## src/rtl/mult_pkg.sv

```systemverilog
// -----------------------------------------------------------------------------
// mult_pkg
// Shared types and defaults for the shift-and-add multiplier dispatcher.
//   disp_state_t : dispatcher FSM state encoding (IDLE, ISSUE, WAIT)
//   TAMANO_DEF   : default operand width
//   DEPTH_DEF    : default operand FIFO depth
//   TIMEOUT_DEF  : default watchdog limit in WAIT cycles
//   wd_width()   : watchdog counter width for a given timeout
// The operand-pair struct depends on the operand width, so it is declared
// inside the modules that know that width.
// -----------------------------------------------------------------------------
package mult_pkg;

    typedef enum logic [1:0] {
        IDLE  = 2'd0,
        ISSUE = 2'd1,
        WAIT  = 2'd2
    } disp_state_t;

    localparam int TAMANO_DEF  = 8;
    localparam int DEPTH_DEF   = 4;
    localparam int TIMEOUT_DEF = 64;

    // Counter width able to hold 0 .. timeout-1 (at least one bit).
    function automatic int wd_width(input int timeout);
        return (timeout > 2) ? $clog2(timeout) : 1;
    endfunction

endpackage

```

## src/rtl/mult_fifo.sv

```systemverilog
// -----------------------------------------------------------------------------
// mult_fifo
// Synchronous FIFO with a registered read port.
//   CLOCK   in  : clock, rising edge
//   RESET   in  : asynchronous, active-high; empties the FIFO
//   push    in  : write wr_data (ignored when full)
//   wr_data in  : WIDTH-bit write data
//   pop     in  : read head into rd_data (ignored when empty)
//   rd_data out : head entry, valid the cycle after an accepted pop
//   full    out : DEPTH entries stored
//   empty   out : no entries stored
// DEPTH must be a power of two, >= 2.
// -----------------------------------------------------------------------------
module mult_fifo #(
    parameter int WIDTH = 16,
    parameter int DEPTH = 4
) (
    input  logic             CLOCK,
    input  logic             RESET,
    input  logic             push,
    input  logic [WIDTH-1:0] wr_data,
    input  logic             pop,
    output logic [WIDTH-1:0] rd_data,
    output logic             full,
    output logic             empty
);

    localparam int AW = $clog2(DEPTH);

    logic [WIDTH-1:0] mem [DEPTH];
    // Pointers carry one extra wrap bit to tell full from empty.
    logic [AW:0]      wr_ptr;
    logic [AW:0]      rd_ptr;
    logic             do_push;
    logic             do_pop;

    assign full    = (wr_ptr[AW] != rd_ptr[AW]) && (wr_ptr[AW-1:0] == rd_ptr[AW-1:0]);
    assign empty   = (wr_ptr == rd_ptr);
    assign do_push = push && !full;
    assign do_pop  = pop && !empty;

    // NOTE: state registers use non-blocking (<=) so every flop samples the
    // pre-edge values regardless of statement order.
    always_ff @(posedge CLOCK or posedge RESET) begin
        if (RESET) begin
            wr_ptr  <= '0;
            rd_ptr  <= '0;
            rd_data <= '0;
        end else begin
            if (do_push) wr_ptr <= wr_ptr + (AW+1)'(1);
            if (do_pop) begin
                rd_data <= mem[rd_ptr[AW-1:0]];
                rd_ptr  <= rd_ptr + (AW+1)'(1);
            end
        end
    end

    // NOTE: the storage array has no reset; the pointers alone define which
    // entries are meaningful, and a reset-free array maps onto plain RAM.
    always_ff @(posedge CLOCK) begin
        if (do_push) mem[wr_ptr[AW-1:0]] <= wr_data;
    end

endmodule

```

## src/rtl/mult_dispatcher.sv

```systemverilog
// -----------------------------------------------------------------------------
// mult_dispatcher
// Feeds operand pairs to the shift-and-add multiplier and collects products.
//   CLOCK, RESET         : clock / async active-high reset (shared with multiplier)
//   IN_VALID/IN_READY    : operand stream handshake (IN_READY = !fifo full)
//   IN_A, IN_B           : multiplicand / multiplier
//   OUT_VALID/OUT_READY  : result stream handshake
//   OUT_S                : product (0 on timeout)
//   OUT_ERR              : result is a watchdog timeout
//   START                : one-cycle start pulse to the multiplier
//   A, B                 : operands to the multiplier, held from ISSUE through WAIT
//   S, END_MULT          : product and done flag from the multiplier
//   BUSY                 : FSM not in IDLE
// One multiplication is outstanding at a time; results leave in arrival order.
// -----------------------------------------------------------------------------
module mult_dispatcher
    import mult_pkg::*;
#(
    parameter int tamano  = TAMANO_DEF,
    parameter int DEPTH   = DEPTH_DEF,
    parameter int TIMEOUT = TIMEOUT_DEF
) (
    input  logic                CLOCK,
    input  logic                RESET,
    input  logic                IN_VALID,
    output logic                IN_READY,
    input  logic [tamano-1:0]   IN_A,
    input  logic [tamano-1:0]   IN_B,
    output logic                OUT_VALID,
    input  logic                OUT_READY,
    output logic [2*tamano-1:0] OUT_S,
    output logic                OUT_ERR,
    output logic                START,
    output logic [tamano-1:0]   A,
    output logic [tamano-1:0]   B,
    input  logic [2*tamano-1:0] S,
    input  logic                END_MULT,
    output logic                BUSY
);

    typedef struct packed {
        logic [tamano-1:0] a;
        logic [tamano-1:0] b;
    } operand_t;

    localparam int                WD_W    = wd_width(TIMEOUT);
    localparam logic [WD_W-1:0]   WD_LAST = WD_W'(TIMEOUT - 1);

    disp_state_t     state;
    disp_state_t     state_nxt;
    operand_t        wr_pair;
    operand_t        rd_pair;
    logic            fifo_full;
    logic            fifo_empty;
    logic            fifo_pop;
    logic            fetch;      // pop issued last cycle; rd_pair is now valid
    logic            load_op;
    logic            res_ok;
    logic            res_timeout;
    logic [WD_W-1:0] watchdog;

    assign wr_pair  = '{a: IN_A, b: IN_B};
    assign IN_READY = !fifo_full;
    assign BUSY     = (state != IDLE);

    mult_fifo #(
        .WIDTH (2*tamano),
        .DEPTH (DEPTH)
    ) u_fifo (
        .CLOCK   (CLOCK),
        .RESET   (RESET),
        .push    (IN_VALID && IN_READY),
        .wr_data (wr_pair),
        .pop     (fifo_pop),
        .rd_data (rd_pair),
        .full    (fifo_full),
        .empty   (fifo_empty)
    );

    always_ff @(posedge CLOCK or posedge RESET) begin
        if (RESET) state <= IDLE;
        else       state <= state_nxt;
    end

    // NOTE: every signal written here gets a default first, so no path leaves
    // one unassigned and no latch is inferred.
    always_comb begin
        state_nxt   = state;
        fifo_pop    = 1'b0;
        load_op     = 1'b0;
        res_ok      = 1'b0;
        res_timeout = 1'b0;
        START       = 1'b0;
        unique case (state)
            IDLE: begin
                // The FIFO read is registered: pop in one cycle, load A/B
                // from its output register in the next.
                if (fetch) begin
                    load_op   = 1'b1;
                    state_nxt = ISSUE;
                end else if (!fifo_empty && !OUT_VALID) begin
                    fifo_pop = 1'b1;
                end
            end
            ISSUE: begin
                START     = 1'b1;
                state_nxt = WAIT;
            end
            WAIT: begin
                // A completion on the last allowed cycle still counts as a product.
                if (END_MULT) begin
                    res_ok    = 1'b1;
                    state_nxt = IDLE;
                end else if (watchdog == WD_LAST) begin
                    res_timeout = 1'b1;
                    state_nxt   = IDLE;
                end
            end
            default: state_nxt = IDLE;
        endcase
    end

    always_ff @(posedge CLOCK or posedge RESET) begin
        if (RESET) begin
            fetch     <= 1'b0;
            A         <= '0;
            B         <= '0;
            watchdog  <= '0;
            OUT_VALID <= 1'b0;
            OUT_S     <= '0;
            OUT_ERR   <= 1'b0;
        end else begin
            fetch <= fifo_pop;

            if (load_op) begin
                A        <= rd_pair.a;
                B        <= rd_pair.b;
                watchdog <= '0;
            end else if (state == WAIT) begin
                watchdog <= watchdog + WD_W'(1);
            end

            // A new result can only arrive while the slot is empty, because
            // a pop is held off until the previous result has drained.
            if (res_ok) begin
                OUT_S     <= S;
                OUT_ERR   <= 1'b0;
                OUT_VALID <= 1'b1;
            end else if (res_timeout) begin
                OUT_S     <= '0;
                OUT_ERR   <= 1'b1;
                OUT_VALID <= 1'b1;
            end else if (OUT_VALID && OUT_READY) begin
                OUT_VALID <= 1'b0;
            end
        end
    end

endmodule

```

## config.mk

```make
export PLATFORM = asap7
export DESIGN_NAME = mult_dispatcher
export DESIGN_NICKNAME = d
export VERILOG_FILES = /design/src/rtl/mult_pkg.sv /design/src/rtl/mult_fifo.sv /design/src/rtl/mult_dispatcher.sv
export SDC_FILE = /design/constraint.sdc
export NUM_CORES = 1
export LEC_CHECK = 0
export BUFFER_PORTS_ARGS = -buffer_cell BUFx2_ASAP7_75t_R
export CAP_MARGIN = 0
export CORE_MARGIN = 1.5
export CORE_UTILIZATION = 55
export CORNER = WC
export DETAILED_ROUTE_END_ITERATION = 7
export GPL_TIMING_DRIVEN = 0
export PLACE_DENSITY = 0.77
export SLEW_MARGIN = 20
export SYNTH_ARGS = -nofsm -noshare
export SYNTH_HDL_FRONTEND = slang
export SYNTH_SLANG_ARGS = --single-unit
```

## constraint.sdc

```tcl
# times in ps, capacitances in fF
create_clock -name CLOCK -period 925 [get_ports CLOCK]
set_input_delay 92.5 -clock CLOCK [delete_from_list [all_inputs] [get_ports CLOCK]]
set_output_delay 92.5 -clock CLOCK [all_outputs]
set_load 5 [all_outputs]
```

# Yosys cells after proc, flatten, opt, wreduce, memory -nomap -nowiden

Memory sizes are Yosys's and may differ from the RTL's. A register that Yosys moved wholly into a read port is not among the register bits.
Cells that the tools add are included.

Flip-flop bits (word level): 49
Bits in writable memories: 64
Bits of input ports: 37
Memories: 1

Memories:

| memory     | depth | width | read ports | clocked after Yosys merged registers in | write ports | line            | RTL |
|---|---|---|---|---|---|---|---|
| u_fifo.mem | 4     | 16    | 1          | 1                                       | 1           | mult_fifo.sv:30 | `logic [WIDTH-1:0] mem [DEPTH];` |

Add/subtract/negate cells: 3
Eq/ne operators: 8
Multiplexer cells: 26
Reductions and logical operators: 15

Operator list:

| operator                                                         | count |
|---|---|
| 16-bit 2-to-1 mux                                                | 2 |
| 1-bit 2-to-1 mux                                                 | 18 |
| 6-bit 2-to-1 mux                                                 | 2 |
| 3-bit by 1-bit adder with 3-bit output (second input constant)   | 2 |
| 6-bit by 1-bit adder with 6-bit output (second input constant)   | 1 |
| 6-bit == test (second input constant)                            | 1 |
| 1-bit logical AND                                                | 6 |
| 2-bit 2-to-1 mux                                                 | 3 |
| 2-bit case mux with 3 select lines                               | 1 |
| 2-bit nonzero test                                               | 3 |
| 3-bit == test                                                    | 1 |
| 1-bit zero test                                                  | 3 |
| 3-bit inequality test (second input constant)                    | 1 |
| 3-bit nonzero test                                               | 1 |
| 2-bit by 1-bit == test with 1-bit output (second input constant) | 1 |
| 2-bit == test                                                    | 1 |
| 2-bit == test (second input constant)                            | 1 |
| 2-bit zero test                                                  | 1 |
| 2-bit inequality test (second input constant)                    | 1 |
| 2-bit AND reduction                                              | 1 |
| 1-bit inequality test                                            | 1 |

# Depth between registers and ports, before layout

Gate-level depths: netlist of run 1.

Depth in word-level cells: 7
Gate-level depth with buffers: 8
Gate-level depth less buffers: 6

# Modules after synthesis

A second synthesis of run 1 with hierarchy kept.

Cell total of the unflattened synthesis: 633
Area total of the unflattened synthesis: 91.256 sq um

Modules (own cells, without submodules):

| module          | instances | cells an instance | area each (sq um) |
|---|---|---|---|
| mult_fifo       | 1         | 420               | 58.174 |
| mult_dispatcher | 1         | 213               | 33.082 |

# Worst setup path before layout of run 1

No wires, ideal clock.

Kind: flip-flop to flip-flop
Start point: register u_fifo.wr_ptr[0]
End point: memory u_fifo.mem[3][10]
Library setup time: 28.2 ps
Arrival time: 388.8 ps
Slack: 508.0 ps
Stages on the path, launching flop included: 8
Path buffers: 3
Clock period less this slack: 417.0 ps
Cell sequence: DFFASRHQNx1 -> BUFx12f -> XNOR2x1 -> NAND3x2 -> AND4x1 -> BUFx6f -> BUFx12f -> OA21x2

Cells in the longest elaborated chain, start to end: 7

RTL lines:

| item                                       | line                  | RTL |
|---|---|---|
| start, declared                            | mult_fifo.sv:32       | `logic [AW:0] wr_ptr;` |
| start signal, assigned                     | mult_fifo.sv:50       | `if (do_push) wr_ptr <= wr_ptr + (AW+1)'(1);` |
| 2-bit == test (*)                          | mult_fifo.sv:37       | `assign full = (wr_ptr[AW] != rd_ptr[AW]) && (wr_ptr[AW-1:0] == rd_ptr[AW-1:0]);` |
| 1-bit logical AND (*)                      | mult_fifo.sv:37       |  |
| 1-bit zero test (*)                        | mult_dispatcher.sv:63 | `assign IN_READY = !fifo_full;` |
| named net IN_READY                         | mult_dispatcher.sv:26 | `output logic IN_READY,` |
| 1-bit logical AND                          | mult_dispatcher.sv:72 | `.push (IN_VALID && IN_READY),` |
| 1-bit logical AND (*)                      | mult_fifo.sv:39       | `assign do_push = push && !full;` |
| 1-bit 2-to-1 mux (*)                       | mult_fifo.sv:61       | `if (do_push) mem[wr_ptr[AW-1:0]] <= wr_data;` |
| 1-bit 2-to-1 mux (not written as such) (*) | mult_fifo.sv:61       |  |
| end, declared                              | mult_fifo.sv:30       |  |

The timed path passes the listed nets; every way through them passes the cells marked *.

# Worst setup path after layout of run 1

Start point: register state[0]
End point: output BUSY

Cells in the longest elaborated chain, start to end: 1

RTL lines:

| item                   | line                  | RTL |
|---|---|---|
| start, declared        | mult_dispatcher.sv:49 | `disp_state_t state;` |
| start signal, assigned | mult_dispatcher.sv:82 | `else state <= state_nxt;` |
| 2-bit nonzero test     | mult_dispatcher.sv:64 | `assign BUSY = (state != IDLE);` |
| end, declared          | mult_dispatcher.sv:38 | `output logic BUSY` |

No other way between the ends.

==> results of run 1 <==
==> cell type report <==
cell class	count	area (um2)	area share, %
flip-flops and latches	129	43.3	40.2
multi-input cells	364	36.7	34.1
repair buffers	76	5.98	5.55
clock buffers	26	5.47	5.08
plain buffers	60	5.25	4.88
inverters	113	5.00	4.65
tie cells	65	2.84	2.64
well taps	92	2.68	2.49
clock inverters	6	0.437	0.406
==> power by group <==
group          switching, W  total [W]  internal [W]
registers         0.0000319   0.000268      0.000236
clock network     0.0000513   0.000150     0.0000987
logic              0.000205   0.000410      0.000205
total              0.000288   0.000828      0.000539
==> critical path, cell delays in order (launching register included) <==
cell and delay [ps]:
DFFASRHQNx1 124, NAND2x1 76, BUFx2 67, BUFx2 53
==> layer usage <==
metal | routed length (um) | vias up
M1 | - | 2434
M2 | 665 | 3340
M3 | 861 | 364
M4 | 167 | 68
M5 | 58 | 0
M6 | 0 | 0
M7 | 0 | -
==> how the worst max path moves through the flow <==
| stage | cells after the start | startpoint | slack (ps) | to |
|---|---|---|---|---|
| after floorplan | 7 | u_fifo.wr_ptr[0] | 508 | u_fifo.mem[3][10] |
| after global placement | 2 | RESET | 435 | A[3] |
| after detailed placement | 5 | u_fifo.wr_ptr[1] | 479 | u_fifo.mem[2][10] |
| final | 3 | state[0] | 388 | BUSY |
| after global routing | 3 | state[0] | 368 | BUSY |
| after CTS | 3 | state[0] | 385 | BUSY |
==> what timing repair did <==
item,CTS,global route
setup buffers,0,0
hold buffers,1,0
hold endpoints to repair,12,0
==> Yosys cell counts <==
cell	count	area share (%)
AND2x2	3	0.29
AND3x1	3	0.29
AND4x1	2	0.23
AND4x2	1	0.13
AND5x1	1	0.13
AO21x1	20	1.9
AO31x2	2	0.52
AO32x1	16	2.1
AOI21x1	2	0.26
BUFx12f	2	0.58
BUFx2	46	3.7
BUFx3	6	0.58
BUFx4f	1	0.13
BUFx6f	5	0.81
DFFASRHQNx1	65	27
DFFHQNx1	64	21
INVx1	112	5.4
INVx2	1	0.065
NAND2x1	53	5.1
NAND2x2	1	0.16
NAND3x1	1	0.18
NAND3x2	1	0.32
NOR2x1	22	2.1
NOR3x1	1	0.18
OA211x2	17	2.2
OA21x2	114	13
OAI21x1	4	0.52
OR2x2	18	1.7
OR3x1	37	3.6
OR4x1	35	4.0
TIEHIx1	1	0.048
XNOR2x1	2	0.39
XNOR2x2	4	0.71
XOR2x2	4	0.71
==> state kept, by name (all words and copies together), names as in the netlist <==
name / flops
OUT_VALID: 1
state: 2
A: 8
u_fifo.rd_ptr: 3
watchdog: 6
OUT_ERR: 1
fetch: 1
u_fifo.wr_ptr: 3
B: 8
OUT_S: 16
u_fifo.rd_data: 16
u_fifo.mem: 64
==> cells in the final DEF, fill, tap and decap left out, types with 2 or more instances in the layout <==
master / netlist / final
BUFx4f: 1 / 3
DFFASRHQNx1: 65 / 65
BUFx24: 0 / 3
AO31x2: 2 / 2
BUFx10: 0 / 18
OR3x1: 37 / 37
OR2x2: 18 / 18
AND2x2: 3 / 3
OAI21x1: 4 / 4
DFFHQNx1: 64 / 64
XOR2x2: 4 / 4
AOI21x1: 2 / 2
NAND2x1: 53 / 53
XNOR2x2: 4 / 4
BUFx2: 46 / 122
AO21x1: 20 / 20
OA211x2: 17 / 17
OA21x2: 114 / 114
BUFx3: 6 / 6
INVx3: 0 / 4
OR4x1: 35 / 35
NOR2x1: 22 / 22
AND3x1: 3 / 3
XNOR2x1: 2 / 2
AO32x1: 16 / 16
BUFx6f: 5 / 5
BUFx12f: 2 / 3
TIEHIx1: 1 / 65
AND4x1: 2 / 2
INVx1: 112 / 112
==> cell families (layout without fill, tap and decap cells) <==
| family | after synthesis | count (layout) | synth area share [%] |
|---|---|---|---|
| AO/OA/AOI/OAI | 175 | 175 | 20.4 |
| flip-flops | 129 | 129 | 48.0 |
| AND/OR/NAND/NOR | 179 | 179 | 18.5 |
| XOR/XNOR | 10 | 10 | 1.81 |
| other | 1 | 65 | 0.0485 |
| buffers and inverters | 173 | 281 | 11.3 |
==> metrics by stage <==
stage | cells | setup slack, ps | area, um2 | power, W
after floorplan | 731 | 508 | 93.0 | 0.000617
after global placement | 896 | 435 | 101 | 0.000673
after detailed placement | 898 | 479 | 102 | 0.000680
after CTS | 931 | 385 | 108 | 0.000829
after global routing | 931 | 368 | 108 | 0.000857
final | 931 | 388 | 108 | 0.000828
==> results.md, run 1 <==
- GRT overflow: 0
- Final Util: 68.0%
- LEAKAGE: 1130 nW
- Ys Warns: 1
- Status: complete, no violations
- Vias per cell: 6.67
- Least-Margin Pin Slew: 119 ps
- Vias in the first global route: 5,783
- Highest ir drop seen on vdd: 0.00206 V
- CTS sink cnt: 129
- Reg-to-Reg Start: u_fifo.wr_ptr[1]
- First-pass GRT wire length: 2830 um
- Synthesized flop and latch total: 129
- DRC: 0
- Register area share after synthesis: 48.0%
- Largest net degree at the start of global routing: 29
- Mean post-synth cell area: 0.135 um2
- Final setup fails: 0
- Setup TNS: 0 ps
- Num ports: 74
- Critical path endpoint category: output port
- H-tree levels: 4
- Critical path arrival: 445 ps
- Bufs on Longest Clock Path: 2
- Grt M3 use: 17.5%
- Final HPWL DP: 1330 um
- Worst skew pair latency: 123 ps
- Reg2reg setup slack: 464 ps
- Reg2reg path depth: 5
- Final period util: 58.1%
- Initial core utilization: 57.0%
- Total Routing Usage GR: 8.82%
- RSZ-0062 raised after global routing: false
- Die area: 250 um2
- Fillers: 794
- Fin Hold WS: 12.1 ps
- CTS tree: built
- Buffers on Ports: 73
- Pwr Density: 7700 mW/mm2
- Gpl congestion: 0.566
- # diodes: 0
- Grt M4 use: 2.87%
- CTS Root Cell: BUFx4
- Core area: 158 um2
- Resized cells post-CTS: 0
- Fmax achieved: 1.86 GHz
- Vias: 6,206
- Count of maximum capacitance violations: 0
- Period minus WS final: 537 ps
- Share of layout cells above drive strength 1: 39.8%
- Nets: 863
- Slew Limit Fails: 0
- Crit path required time: 833 ps
- Final WL: 1750 um
- Worst rel slew slack: 62.9%
- Wire per inst: 1.88 um
- Reg clk slew, reported paths: 22 ps
- Hold Violations, Final: 0
- Mapped Cells: 667
- GR Util M2: 20.3%
- Area Growth Syn to Fin: 19.3%
- Die Height: 15.8 um
- # rows: 46
- Crit path max fanout: 10
- Post-Syn Area: 90.3 um2
- Hold/Removal Path Class: input port to asynchronous set/reset pin
- Gr busiest metal: M2
- Cell variety after synth: 34
- Final Skew: 8.68 ps
- Startpoint class of the critical path: register
- Initial DRC count: 195
- Antenna Nets Post-Route: 0
- Pre-antenna DRT Iters: 3
- FF-to-FF End: u_fifo.mem[2][6]
- Critical path type: register to output port
- Die boundary width: 15.8 um
- CTS buffer count: 17
(Power assumes the default switching activity.)
==> run 2: changes to the inputs <==
--- a/config.mk
+++ b/config.mk
@@ -5,14 +5,15 @@
 export SDC_FILE = /design/constraint.sdc
 export NUM_CORES = 1
 export LEC_CHECK = 0
+export ABC_AREA = 1
 export BUFFER_PORTS_ARGS = -buffer_cell BUFx2_ASAP7_75t_R
 export CAP_MARGIN = 0
 export CORE_MARGIN = 1.5
-export CORE_UTILIZATION = 55
+export CORE_UTILIZATION = 54
 export CORNER = WC
 export DETAILED_ROUTE_END_ITERATION = 7
 export GPL_TIMING_DRIVEN = 0
-export PLACE_DENSITY = 0.77
+export PLACE_DENSITY = 0.79
 export SLEW_MARGIN = 20
 export SYNTH_ARGS = -nofsm -noshare
 export SYNTH_HDL_FRONTEND = slang
==> constraint.sdc (replaced) <==
# times in ps, capacitances in fF
create_clock -name CLOCK -period 450 [get_ports CLOCK]
set_input_delay 45 -clock CLOCK [delete_from_list [all_inputs] [get_ports CLOCK]]
set_output_delay 45 -clock CLOCK [all_outputs]
set_load 5 [all_outputs]
==> run 2 against run 1 <==
Compared with the run above: sequential power rose by 98%; clock skew decreased by 0.62 ps; flip-flop and latch count stayed put; setup slack got worse by 380 ps; non-clock buffer count grew 80; sequential share of layout area is 3.3 points lower; global-route usage about the same; critical endpoint is now u_fifo.mem[2][9]; critical path depth up 5; critical path type is now register to register; hold slack got worse by 4.6 ps.
==> results.md, run 2 <==
- First-pass GRT wire length: 3010 um
- Final setup fails: 0
- Wire per inst: 1.79 um
- Design Area, Final: 117 um2
- CP Depth: 8
- Register area share after synthesis: 46.7%
- Synth Flop Type: DFFASRHQNx1
- Cell variety after synth: 30
- Mean post-synth cell area: 0.139 um2
- Worst rel slew slack: 65.5%
- Period minus WS final: 438 ps
- Reg clk slew, reported paths: 21 ps
- Synthesized flop and latch total: 129
- DRC: 0
- Die area: 259 um2
- Final period util: 97.4%
- Die boundary width: 16.1 um
- Nets: 962
- Critical path type: register to register
- Hold/Removal Path Class: input port to register
- Dpl cell area: 104 um2
- Area Growth Syn to Fin: 26.5%
- Crit path max fanout: 10
- GR Util M2: 19.9%
- Initial DRC count: 80
- CTS sink cnt: 129
- Grt M3 use: 18.3%
- Area contributors post-synth: DFFASRHQNx1 27%, DFFHQNx1 20%, OAI21x1 10%
- Flop pwr share: 33.0%
- Status: complete, no violations
- Share of the synthesized area in the top cell type: 26.6%
- Asr flop ratio synth: 50.4%
- Pre-antenna DRT Iters: 3
- Fmax achieved: 2.28 GHz
- Antenna Nets Post-Route: 0
- Most frequent cell after synthesis: INVx1
- Most frequent cells in the layout: 195 x BUFx2, 130 x INVx1, 81 x OAI21x1
- M2 WL: 703 um
- Post-synth top cells: 130 x INVx1, 81 x OAI21x1, 75 x NAND2x1
- Slowest CP cell: DFFASRHQNx1
- CP Cell Sequence: BUFx6f > XOR2x2 > NOR2x1 > AOI21x1 > NAND2x1 > BUFx2 > OAI21x1 > NAND2x1
- GRT overflow: 0
- Final cell count without fillers: 1,034
- Buf/Inv on CP: 2
- Core area: 169 um2
- # diodes: 0
- Fin Hold WS: 7.56 ps
- Num ports: 74
- Hold Violations, Final: 0
- Vias in the first global route: 6,155
- Crit path max-delay family: buffers and inverters
- H-tree levels: 4
- Gr busiest metal: M2
- Critical path endpoint category: register
- Die Height: 16.1 um
- Mapped Cells: 665
- Vias per cell: 6.29
- Final WL: 1850 um
- Post-Syn Area: 92.7 um2
- Pint: 0.000952 W
- CTS Root Cell: BUFx4
- DP Cell Count: 899
- Largest net degree at the start of global routing: 35
- Post-synth top area cell: DFFASRHQNx1
- Clock share of power: 17.8%
- Slew Limit Fails: 0
- Least-Margin Pin Slew: 111 ps
- Vias: 6,508
- Final Skew: 8.06 ps
- Pwr Density: 13,700 mW/mm2
- CTS buffer count: 17
- Final Util: 69.3%
- Ys Warns: 1
- Sw Pwr: 0.000653 W
- Worst skew pair latency: 123 ps
- M4 wire len: 167 um
- Net Sw Frac: 40.6%
- Commonest non-fill, non-tap cell in the layout: BUFx2
- Hold path depth: 5
- Initial core utilization: 54.7%
- CP dominant cell by count: NAND2x1
- # rows: 48
- Largest stage delay on the critical path: 92 ps
- Post-Place Setup Slack: -1.68 ps
- Gpl congestion: 0.562
- Final worst slack: 11.9 ps
- M3 WL: 948 um
- Count of maximum capacitance violations: 0
- Crit path required time: 548 ps
- Total Routing Usage GR: 8.84%
- Max reg flops: 64
- Bufs on Longest Clock Path: 2
- Reg2reg path depth: 8
- Share of layout cells above drive strength 1: 28.5%
- Logic gate share of total power: 49.2%
- Buffers on Ports: 73
- Startpoint class of the critical path: register
- Final HPWL DP: 1320 um
- LEAKAGE: 1170 nW
- Critical path arrival: 536 ps
- Highest ir drop seen on vdd: 0.00424 V
- Grt M4 use: 2.84%
- CTS tree: built
## run 2: layer usage
layer / share of wire, % / up-vias
M7: 0 / -
M6: 0 / 0
M5: 1.8 / 0
M4: 9.0 / 36
M3: 51 / 383
M2: 38 / 3518
M1: - / 2571
## run 2: power groups by stage
stage / Clock, W / Sequential (W) / Combinational (W)
3_5_place_dp: 0 / 0.000537 / 0.000751
3_3_place_gp: 0 / 0.000536 / 0.000737
4_1_cts: 0.000288 / 0.000529 / 0.000770
2_1_floorplan: 0 / 0.000526 / 0.000644
5_1_grt: 0.000299 / 0.000537 / 0.000828
6_report: 0.000286 / 0.000530 / 0.000790
## run 2: final timing paths
kind | slack, ps | to | from
max in group asynchronous | 327 | u_fifo.rd_data[6] | RESET
worst max register to register | 12 | u_fifo.mem[2][9] | u_fifo.wr_ptr[1]
min in group asynchronous | 11 | OUT_S[0] | RESET
worst min-delay path | 8 | OUT_S[7] | S[7]
worst max-delay path | 12 | u_fifo.mem[2][9] | u_fifo.wr_ptr[1]
worst min register to register | 84 | OUT_S[15] | OUT_S[15]
## run 2: cell families (layout without fill, tap and decap cells)
family                    Yosys count  in the layout  synth area share (%)
buffers and inverters             172            381                  10.3
and+or+nand+nor                   159            159                  17.7
other                               1             65                0.0472
AOI/OAI and AO/OA                 194            194                  23.5
DFF                               129            129                  46.7
xor gates and xnor gates           10             10                  1.76
## run 2: area by class of cell
class                      instances  area [um2]
fill                             762        52.1
sequential                       129        43.3
multi-input combinational        363        39.8
timing repair buffer             177        13.3
inverter                         133        5.90
clock buffer                      25        4.94
buffer                            39        3.91
tie                               65        2.84
tap                               96        2.80
clock inverter                     7       0.510
## run 2: per-stage QoR
stage	total power (W)	TNS, ps
4_1_cts	0.00159	0
2_1_floorplan	0.00117	0
3_5_place_dp	0.00129	-3.25
5_1_grt	0.00166	-1.22
3_3_place_gp	0.00127	0
6_report	0.00161	0
## run 2: worst reg2reg max path, stage by stage, from the launching register on
cell and delay [ps]:
DFFASRHQNx1 92, BUFx6f 41, XOR2x2 44, NOR2x1 26
AOI21x1 28, NAND2x1 51, BUFx2 80, OAI21x1 30
NAND2x1 24
## run 2: what timing repair did
action                                 4_1_cts  5_1_grt
gates cloned                                 0        0
hold buffers                                87        3
pin swaps                                    0        3
setup endpoints to repair                    3       52
setup buffers                                1       12
gates resized for setup                      1        7
endpoints found under the hold margin      114        3
==> run 3: changes to the inputs <==
--- a/config.mk
+++ b/config.mk
@@ -6,7 +6,7 @@
 export NUM_CORES = 1
 export LEC_CHECK = 0
 export ABC_AREA = 1
-export BUFFER_PORTS_ARGS = -buffer_cell BUFx2_ASAP7_75t_R
+export BUFFER_PORTS_ARGS = -buffer_cell BUFx3_ASAP7_75t_R
 export CAP_MARGIN = 0
 export CORE_MARGIN = 1.5
 export CORE_UTILIZATION = 54
==> run 3 against run 2 <==
Compared with the run above: non-clock buffer count did not move; via count shrank 1.2%; final area up 0.68%; count of clock-buffer cells in the layout up 1; routed wire length unchanged; highest routed layer unchanged; global-route usage up 0.12 points; register-to-register slack about the same; setup slack better by 1.3 ps; critical path depth did not move; first-iteration DRC count rose by 21%; combinational power grew 2%.
==> results.md, run 3 (synthesis gave the netlist of run 2 again) <==
- Period minus WS final: 437 ps
- Nets: 962
- LEAKAGE: 1200 nW
- M4 wire len: 155 um
- Buf/Inv on CP: 2
- Design Area, Final: 118 um2
- M3 WL: 970 um
- Crit path max fanout: 10
- Wire per inst: 1.79 um
- Count of maximum capacitance violations: 0
- Clock share of power: 16.3%
- Largest net degree at the start of global routing: 32
- CP Cell Sequence: BUFx4f > XNOR2x1 > NAND2x1 > OAI21x1 > NOR2x2 > BUFx12f > NAND3x1 > NAND2x1
- Sw Pwr: 0.000649 W
- Die Height: 16.1 um
- Gpl congestion: 0.570
- M2 WL: 690 um
- CP dominant cell by count: NAND2x1
- CTS buffer count: 17
- Buffers on Ports: 73
- Slowest CP cell: DFFASRHQNx1
- Vias: 6,432
- Pwr Density: 13,500 mW/mm2
- Total Routing Usage GR: 8.96%
- CTS Root Cell: BUFx4
- # diodes: 0
- Net Sw Frac: 40.6%
- Vias in the first global route: 6,241
- Pint: 0.000946 W
- Status: complete, no violations
- CTS tree: built
- Bufs on Longest Clock Path: 2
- Fillers: 790
- Final HPWL DP: 1350 um
- Total design power: 0.00160 W
- Hold Violations, Final: 0
- Critical path type: register to register
- Flop pwr share: 33.2%
- GRT overflow: 0
- Largest stage delay on the critical path: 96 ps
- Final WL: 1850 um
- First-pass GRT wire length: 3040 um
- Pre-antenna DRT Iters: 4
- Initial core utilization: 54.7%
- Share of layout cells above drive strength 1: 28.5%
- Fmax achieved: 2.29 GHz
- DRC: 0
- Final period util: 97.1%
- Startpoint class of the critical path: register
- # rows: 48
- Core area: 169 um2
- Dpl cell area: 105 um2
- Most frequent cells in the layout: 131 x INVx1, 127 x BUFx2, 81 x BUFx3, 81 x OAI21x1, 74 x NAND2x1
- Final Skew: 7.75 ps
- Least-Margin Pin Slew: 134 ps
- CTS sink cnt: 129
- Critical path arrival: 548 ps
- Antenna Nets Post-Route: 0
- Critical path endpoint category: register
- Highest ir drop seen on vdd: 0.00430 V
- Logic gate share of total power: 50.5%
- DP Cell Count: 900
- Area Growth Syn to Fin: 27.4%
- Final setup fails: 0
- Max reg flops: 64
- Crit path required time: 561 ps
- Crit path max-delay family: simple AND/OR/NAND/NOR gates
- Final cell count without fillers: 1,034
- Setup TNS: 0 ps
- RSZ-0062 raised after global routing: false
- Die area: 259 um2
- Vias per cell: 6.22
- H-tree levels: 4
- Initial DRC count: 97
- Commonest non-fill, non-tap cell in the layout: INVx1
- Worst skew pair latency: 122 ps
- Worst rel slew slack: 58.2%
- Die boundary width: 16.1 um
- Hold/Removal Path Class: input port to asynchronous set/reset pin
- Reg clk slew, reported paths: 21 ps
- Slew Limit Fails: 0
- Num ports: 74
[run 3: cell count changes in the layout (fill, tap and decap cells not counted), sizes merged]
cell	before	now
BUF	241	242
INV	140	139
[run 3: routing by layer]
layer | global-route usage (%) | vias up | part of all wire (%)
M7 | 0 | - | 0
M6 | 0 | 0 | 0
M5 | 2.25 | 0 | 1.9
M4 | 2.46 | 36 | 8.4
M3 | 19.2 | 333 | 52
M2 | 19.5 | 3494 | 37
M1 | - | 2569 | -
[run 3: stage by stage]
step	setup WS, ps	utilization, %	hold slack, ps
finish	13.2	69.7	11.9
CTS	4.47	69.2	5.82
detailed placement	-2.36	62.2	55.1
global placement	1.85	61.8	75.5
floorplan	27.5	-	48.5
global route	0.835	69.7	6.83
[run 3: power by group through the flow]
| stage | combinational (W) | sequential, W | clock [W] |
|---|---|---|---|
| 2_1_floorplan | 0.000644 | 0.000526 | 0 |
| 3_3_place_gp | 0.000751 | 0.000536 | 0 |
| 3_5_place_dp | 0.000766 | 0.000538 | 0 |
| 4_1_cts | 0.000789 | 0.000530 | 0.000264 |
| 5_1_grt | 0.000844 | 0.000536 | 0.000274 |
| 6_report | 0.000805 | 0.000530 | 0.000261 |
[run 3: layout make-up]
cell class / instances / area, um2 / share of cell area [%]
buffer: 39 / 3.94 / 3.33
clock buffer: 26 / 4.56 / 3.86
clock inverter: 6 / 0.379 / 0.321
inverter: 133 / 5.90 / 5.00
multi-input combinational: 363 / 39.9 / 33.8
sequential: 129 / 43.3 / 36.7
tap: 96 / 2.80 / 2.37
tie: 65 / 2.84 / 2.41
timing repair buffer: 177 / 14.5 / 12.3
[run 3: worst min-delay path, delay by kind of cell]
family / cells / cell delay [ps]
buffers and inverters: 5 / 124
[run 3: what timing repair did]
action | in CTS | in global routing
pin swaps | 0 | 1
endpoints found under the setup margin | 3 | 54
hold endpoints to repair | 120 | 1
setup buffers | 1 | 6
hold buffers | 94 | 1
gates resized for setup | 1 | 8
[run 3: final timing paths]
kind	startpoint	to	slack, ps	depth (start not counted)
max	u_fifo.rd_ptr[0]	u_fifo.mem[0][5]	13	8
min	RESET	OUT_S[7]	12	5
max reg2reg	u_fifo.rd_ptr[0]	u_fifo.mem[0][5]	13	8
min reg2reg	OUT_S[5]	OUT_S[5]	83	1
max in group asynchronous	RESET	watchdog[0]	358	6
min in group CLOCK	IN_A[5]	u_fifo.mem[3][13]	20	5
